`src/rtl/tartaruga_pkg.sv`:
```
// Shared types for the tartaruga front end: bus words, fetch FSM states and
// the fetch-buffer entry layout.
package tartaruga_pkg;

  typedef logic [31:0] bus32_t;

  localparam int FETCH_BUF_DEPTH = 2;

  typedef enum logic [1:0] {
    IDLE  = 2'd0,
    FETCH = 2'd1,
    FULL  = 2'd2
  } fetch_state_t;

  typedef struct packed {
    bus32_t pc;
    bus32_t instr;
  } fetch_entry_t;

  // Instructions are word aligned; low address bits of a target are dropped.
  function automatic bus32_t align_pc(input bus32_t addr);
    return {addr[31:2], 2'b00};
  endfunction

endpackage

```
`src/rtl/fetch_buffer.sv`:
```
// Circular FIFO of fetched {pc, instr} entries with a flush that empties it
// in one cycle. DEPTH must be a power of two so the pointers wrap naturally.
module fetch_buffer
  import tartaruga_pkg::*;
#(
  parameter int DEPTH = FETCH_BUF_DEPTH
) (
  input  logic                     clk_i,
  input  logic                     rstn_i,
  input  logic                     push_i,
  input  fetch_entry_t             entry_i,
  input  logic                     pop_i,
  input  logic                     flush_i,
  output logic                     full_o,
  output logic                     empty_o,
  output fetch_entry_t             head_o,
  output logic [$clog2(DEPTH):0]   count_o
);

  localparam int PW = $clog2(DEPTH);

  fetch_entry_t  mem_q [DEPTH];
  logic [PW-1:0] head_q;
  logic [PW-1:0] tail_q;
  logic [PW:0]   count_q;
  logic          do_push;
  logic          do_pop;

  assign empty_o = (count_q == '0);
  assign full_o  = (count_q == (PW+1)'(DEPTH));
  assign count_o = count_q;
  assign head_o  = mem_q[head_q];

  // A full buffer may only accept a push when the head leaves in the same cycle.
  assign do_pop  = pop_i & ~empty_o;
  assign do_push = push_i & (~full_o | do_pop);

  always_ff @(posedge clk_i or negedge rstn_i) begin
    if (!rstn_i) begin
      head_q  <= '0;
      tail_q  <= '0;
      count_q <= '0;
      for (int i = 0; i < DEPTH; i++) begin
        mem_q[i] <= '0;
      end
    end else if (flush_i) begin
      head_q  <= '0;
      tail_q  <= '0;
      count_q <= '0;
    end else begin
      if (do_push) begin
        mem_q[tail_q] <= entry_i;
        tail_q        <= tail_q + 1'b1;
      end
      if (do_pop) begin
        head_q <= head_q + 1'b1;
      end
      case ({do_push, do_pop})
        2'b10:   count_q <= count_q + 1'b1;
        2'b01:   count_q <= count_q - 1'b1;
        default: count_q <= count_q;
      endcase
    end
  end

endmodule

```
`src/rtl/fetch_ctrl.sv`:
```
// Instruction fetch controller: owns the fetch PC and the IDLE/FETCH/FULL
// state machine, and feeds decode through a small fetch buffer.
module fetch_ctrl
  import tartaruga_pkg::*;
#(
  parameter bus32_t RESET_PC  = 32'h0000_0000,
  parameter int     BUF_DEPTH = FETCH_BUF_DEPTH
) (
  input  logic        clk_i,
  input  logic        rstn_i,
  input  logic        fetch_en_i,
  output bus32_t      imem_pc_o,
  input  logic [31:0] imem_instr_i,
  input  logic        redirect_valid_i,
  input  logic [31:0] redirect_pc_i,
  output logic        instr_valid_o,
  input  logic        instr_ready_i,
  output logic [31:0] instr_o,
  output logic [31:0] instr_pc_o
);

  localparam int CW = $clog2(BUF_DEPTH) + 1;

  fetch_state_t state_q, state_d;
  bus32_t       pc_q, pc_d;
  logic         push;
  logic         pop;
  logic         buf_full;
  logic         buf_empty;
  logic [CW-1:0] buf_count;
  fetch_entry_t head;
  fetch_entry_t new_entry;

  assign imem_pc_o     = pc_q;
  assign instr_valid_o = ~buf_empty;
  assign instr_o       = head.instr;
  assign instr_pc_o    = head.pc;
  assign pop           = instr_valid_o & instr_ready_i;

  // A redirect suppresses the push: the word at pc_q is on the wrong path.
  assign push = fetch_en_i & ~redirect_valid_i & (~buf_full | pop) &
                ((state_q == FETCH) | ((state_q == FULL) & pop));

  assign new_entry.pc    = pc_q;
  assign new_entry.instr = imem_instr_i;

  fetch_buffer #(
    .DEPTH (BUF_DEPTH)
  ) u_buf (
    .clk_i   (clk_i),
    .rstn_i  (rstn_i),
    .push_i  (push),
    .entry_i (new_entry),
    .pop_i   (pop),
    .flush_i (redirect_valid_i),
    .full_o  (buf_full),
    .empty_o (buf_empty),
    .head_o  (head),
    .count_o (buf_count)
  );

  always_ff @(posedge clk_i or negedge rstn_i) begin
    if (!rstn_i) begin
      state_q <= IDLE;
      pc_q    <= RESET_PC;
    end else begin
      state_q <= state_d;
      pc_q    <= pc_d;
    end
  end

  always_comb begin
    state_d = state_q;
    pc_d    = pc_q;
    if (push) begin
      pc_d = pc_q + 32'd4;
    end
    if (redirect_valid_i) begin
      pc_d    = align_pc(redirect_pc_i);
      state_d = fetch_en_i ? FETCH : IDLE;
    end else begin
      case (state_q)
        IDLE: begin
          if (fetch_en_i) state_d = FETCH;
        end
        FETCH: begin
          // Also park in FULL if IDLE handed over an already full buffer.
          if (!fetch_en_i) begin
            state_d = IDLE;
          end else if ((push && !pop && buf_count == CW'(BUF_DEPTH - 1)) ||
                       (buf_full && !pop)) begin
            state_d = FULL;
          end
        end
        FULL: begin
          if (!fetch_en_i) begin
            state_d = IDLE;
          end else if (pop) begin
            state_d = FETCH;
          end
        end
        default: state_d = IDLE;
      endcase
    end
  end

endmodule

```
`config.mk`:
```
export PLATFORM = asap7
export DESIGN_NAME = fetch_ctrl
export DESIGN_NICKNAME = d
export VERILOG_FILES = /design/src/rtl/tartaruga_pkg.sv /design/src/rtl/fetch_buffer.sv /design/src/rtl/fetch_ctrl.sv
export SDC_FILE = /design/constraint.sdc
export NUM_CORES = 1
export LEC_CHECK = 0
export ABC_AREA = 1
export BUFFER_PORTS_ARGS = -buffer_cell BUFx2_ASAP7_75t_R
export CAP_MARGIN = 20
export CORE_MARGIN = 0.75
export CORE_UTILIZATION = 53
export CORNER = WC
export CTS_BUF_LIST = BUFx8_ASAP7_75t_R
export CTS_CLUSTER_SIZE = 10
export DETAILED_ROUTE_END_ITERATION = 6
export PLACE_DENSITY = 0.8
export SLEW_MARGIN = 10
export SYNTH_ARGS = -nofsm -noshare
export SYNTH_HDL_FRONTEND = slang
export SYNTH_SLANG_ARGS = --single-unit
```
`constraint.sdc`:
```
# times in ps, capacitances in fF
create_clock -name clk_i -period 430 [get_ports clk_i]
set_clock_uncertainty 20 [all_clocks]
set_input_delay 21.5 -clock clk_i [delete_from_list [all_inputs] [get_ports clk_i]]
set_output_delay 21.5 -clock clk_i [all_outputs]
set_load 2 [all_outputs]
```
==> impl_results.md <==
- Max_cap viols: 0
- Reg clk slew, reported paths: 30 ps
- Antenna Nets Post-Route: 0
- Top cells by count, synth: DFFASRHQNx1, NAND2x1, NOR2x1, INVx1, AO21x1
- Critical Path Most Common Cell: NAND2x2
- Crit path kind: reg -> reg
- Clk sink count: 160
- Final Max Slew Viols: 0
- Ys async rst share: 1.00
- Mapped Area: 132 um2
- First-pass GRT wire length: 4780 um
- Final setup vio count: 148
- CP peak stage delay: 111 ps
- Yosys top cell by area: DFFASRHQNx1
- Pwr Density: 9620 nW/um2
- Hold Vio Cnt, Final: 0
- Total track usage: 0.123
- Worst-path cell chain: NAND2x1, AND2x4, NAND2x2, NAND2x2, NAND2x2, BUFx6f, BUFx12f, NAND2x2, OA21x2
- Hold Path Class: in -> reg
- Most common cell in the synthesized netlist: DFFASRHQNx1
- Setup tns final: -2043 ps
- Worst vdd ir: 5.65 mV
- Post-DP HPWL: 1970 um
- H-tree Lvls: 4
- Final wirelength: 3260 um
- DR vias/cell: 6.48
- Row cnt: 58
- Synth area leaders: DFFASRHQNx1, NAND2x1, NOR2x1
- RD Place Congestion: 0.568
- Syn avg cell area: 0.136 um2
- Core ar.: 246 um2
- Grt ovf: 0
- Overall power: 1.80 mW
- Number of CTS-inserted buffers: 17
- Seq/Total Area, Yosys: 0.460
- Startpoint Class: flip-flop
- Final critical-path required period: 456 ps
- Initial Util: 0.535
- M4 wire length: 352 um
- Non-filler instance count after layout: 1647
- Netlist cell types: 28
- Die Y: 17.3 um
- CTS tree: built
- WHS: 10.5 ps
- PnR worst setup slack: -25.5 ps
- RSZ-0062 raised after global routing: yes
- Synthesized instance count: 967
- Synth Flop Type: DFFASRHQNx1
- Share of cells above drive strength 1: 0.462
- Util after Layout: 0.760
- CP max-delay cell: DFFASRHQNx1
- Synth warn: 1
- Vias in the first global route: 10018
- CP delay by family, top: simple AND/OR/NAND/NOR gates
- Crit path DAT: 498 ps
- Worst Max-Slew Pin Slew: 212 ps
- Worst slew margin: 0.336
- Synthesis-stage register bit count: 160
- DRT Pass-1 Iters: 4
- Antenna cells: 0
- PortBufs: 159
- I/O Pins: 166
- Layout area overhead: 42.0%
- DIE AREA: 298 um2
- Critical Path RT: 472 ps
- Buf+Inv Stages, Crit Path: 2
- WL/cell: 1.98 um
- Max Used Layer: M5
- Worst-case clock buffer depth: 2
- Starting DRT DRC Count: 176
- Fin nets: 1587
- Top cell type's share of synthesized area: 0.460
- Vias: 10670
- Die X-Extent: 17.3 um
- Crit path max fanout: 5
- Root Buffer: BUFx8
- Pin count of the biggest net entering global routing: 71
- Max frequency: 2200 MHz
- Outcome: finished with violations
- Placed instance count: 1404
- Leak: 1990 nW
- CP Capture Type: flip-flop
- Failing checks: setup timing
- Wl on M2: 1060 um
- DR WL M3: 1770 um
- Number of remaining DRC errors: 0
- Ratio of final minimum period to clock period: 1.06
- Clock Latency Late Sink: 94 ps
==> cell type report <==
class	instances	area [um2]
Inverter	110	4.96
Multi-Input combinational cell	635	66.6
Clock buffer	18	3.15
Clock inverter	14	1.72
Timing Repair Buffer	430	39.5
Sequential cell	160	60.7
Fill cell	1068	59.0
Tie cell	164	7.17
Tap cell	116	3.38
==> flip-flops by register name (all words and copies together) (netlist names) <==
| register | flops |
|---|---|
| u_buf.head_q | 1 |
| u_buf.count_o | 2 |
| u_buf.tail_q | 1 |
| imem_pc_o | 30 |
| u_buf.mem_q | 124 |
| state_q | 2 |
==> cell usage in the layout, fill, tap and decap left out, types with 24 or more instances in the layout <==
master         n
NAND2x1       93
NAND2x2       67
NOR2x2        27
INVx1        106
NOR2x1       118
AOI21x1       24
OAI21x1       42
AO21x1        99
AND2x2        30
BUFx12f       30
BUFx6f        24
OA21x2        99
BUFx2        361
TIEHIx1      160
DFFASRHQNx1  160
==> worst register-to-register path, stage by stage (launching register included) <==
cell         delay (ps)
DFFASRHQNx1         111
NAND2x1              37
AND2x4               37
NAND2x2              18
NAND2x2              30
NAND2x2              34
BUFx6f               45
BUFx12f              34
NAND2x2              24
OA21x2               35
==> what timing repair did <==
action	4_1_cts	5_1_grt
hold endpoints to repair	146	0
endpoints found under the setup margin	207	210
hold buffers	167	0
cloned	10	13
pin swaps	6	11
setup buffers	11	13
==> final timing paths <==
check	from	slack, ps	to	cells past startpoint
max in group asynchronous	rstn_i	308	u_buf.mem_q[107]	5
worst max-delay path	u_buf.count_o[0]	-26	u_buf.mem_q[75]	9
worst min-delay path	redirect_pc_i[12]	11	imem_pc_o[12]	6
worst max register to register	u_buf.count_o[0]	-26	u_buf.mem_q[75]	9
min in group asynchronous	rstn_i	16	u_buf.mem_q[56]	5
worst min register to register	u_buf.mem_q[120]	81	u_buf.mem_q[120]	2
==> metrics by stage <==
step / instance area [um2] / worst slack (ps)
3_3_place_gp: 157 / -18.9
3_5_place_dp: 157 / -33.8
2_1_floorplan: 143 / -53.2
6_report: 187 / -25.5
4_1_cts: 180 / -17.1
5_1_grt: 187 / -39.6
==> power by group <==
part	switching [mW]	internal, mW	total [mW]	leakage (nW)
Clock	0.139	0.125	0.264	80.9
Combinational	0.380	0.458	0.839	1510
Sequential	0.138	0.559	0.698	407
==> per-layer routing <==
| metal | vias up | global-route usage |
|---|---|---|
| M7 | - | 0 |
| M6 | 0 | 0 |
| M5 | 0 | 0.0268 |
| M4 | 111 | 0.0282 |
| M3 | 759 | 0.271 |
| M2 | 5830 | 0.272 |
| M1 | 3970 | - |
==> cells by family (layout without fill, tap and decap cells) <==
logic type	after synthesis	in the layout	share of synthesized area
and+or+nand+nor	350	350	0.241
AOI/OAI and AO/OA	271	271	0.208
buffers and inverters	170	572	0.0729
DFF	160	160	0.460
xor gates and xnor gates	14	14	0.0170
other	2	164	0.000664
(Power assumes the default switching activity.)
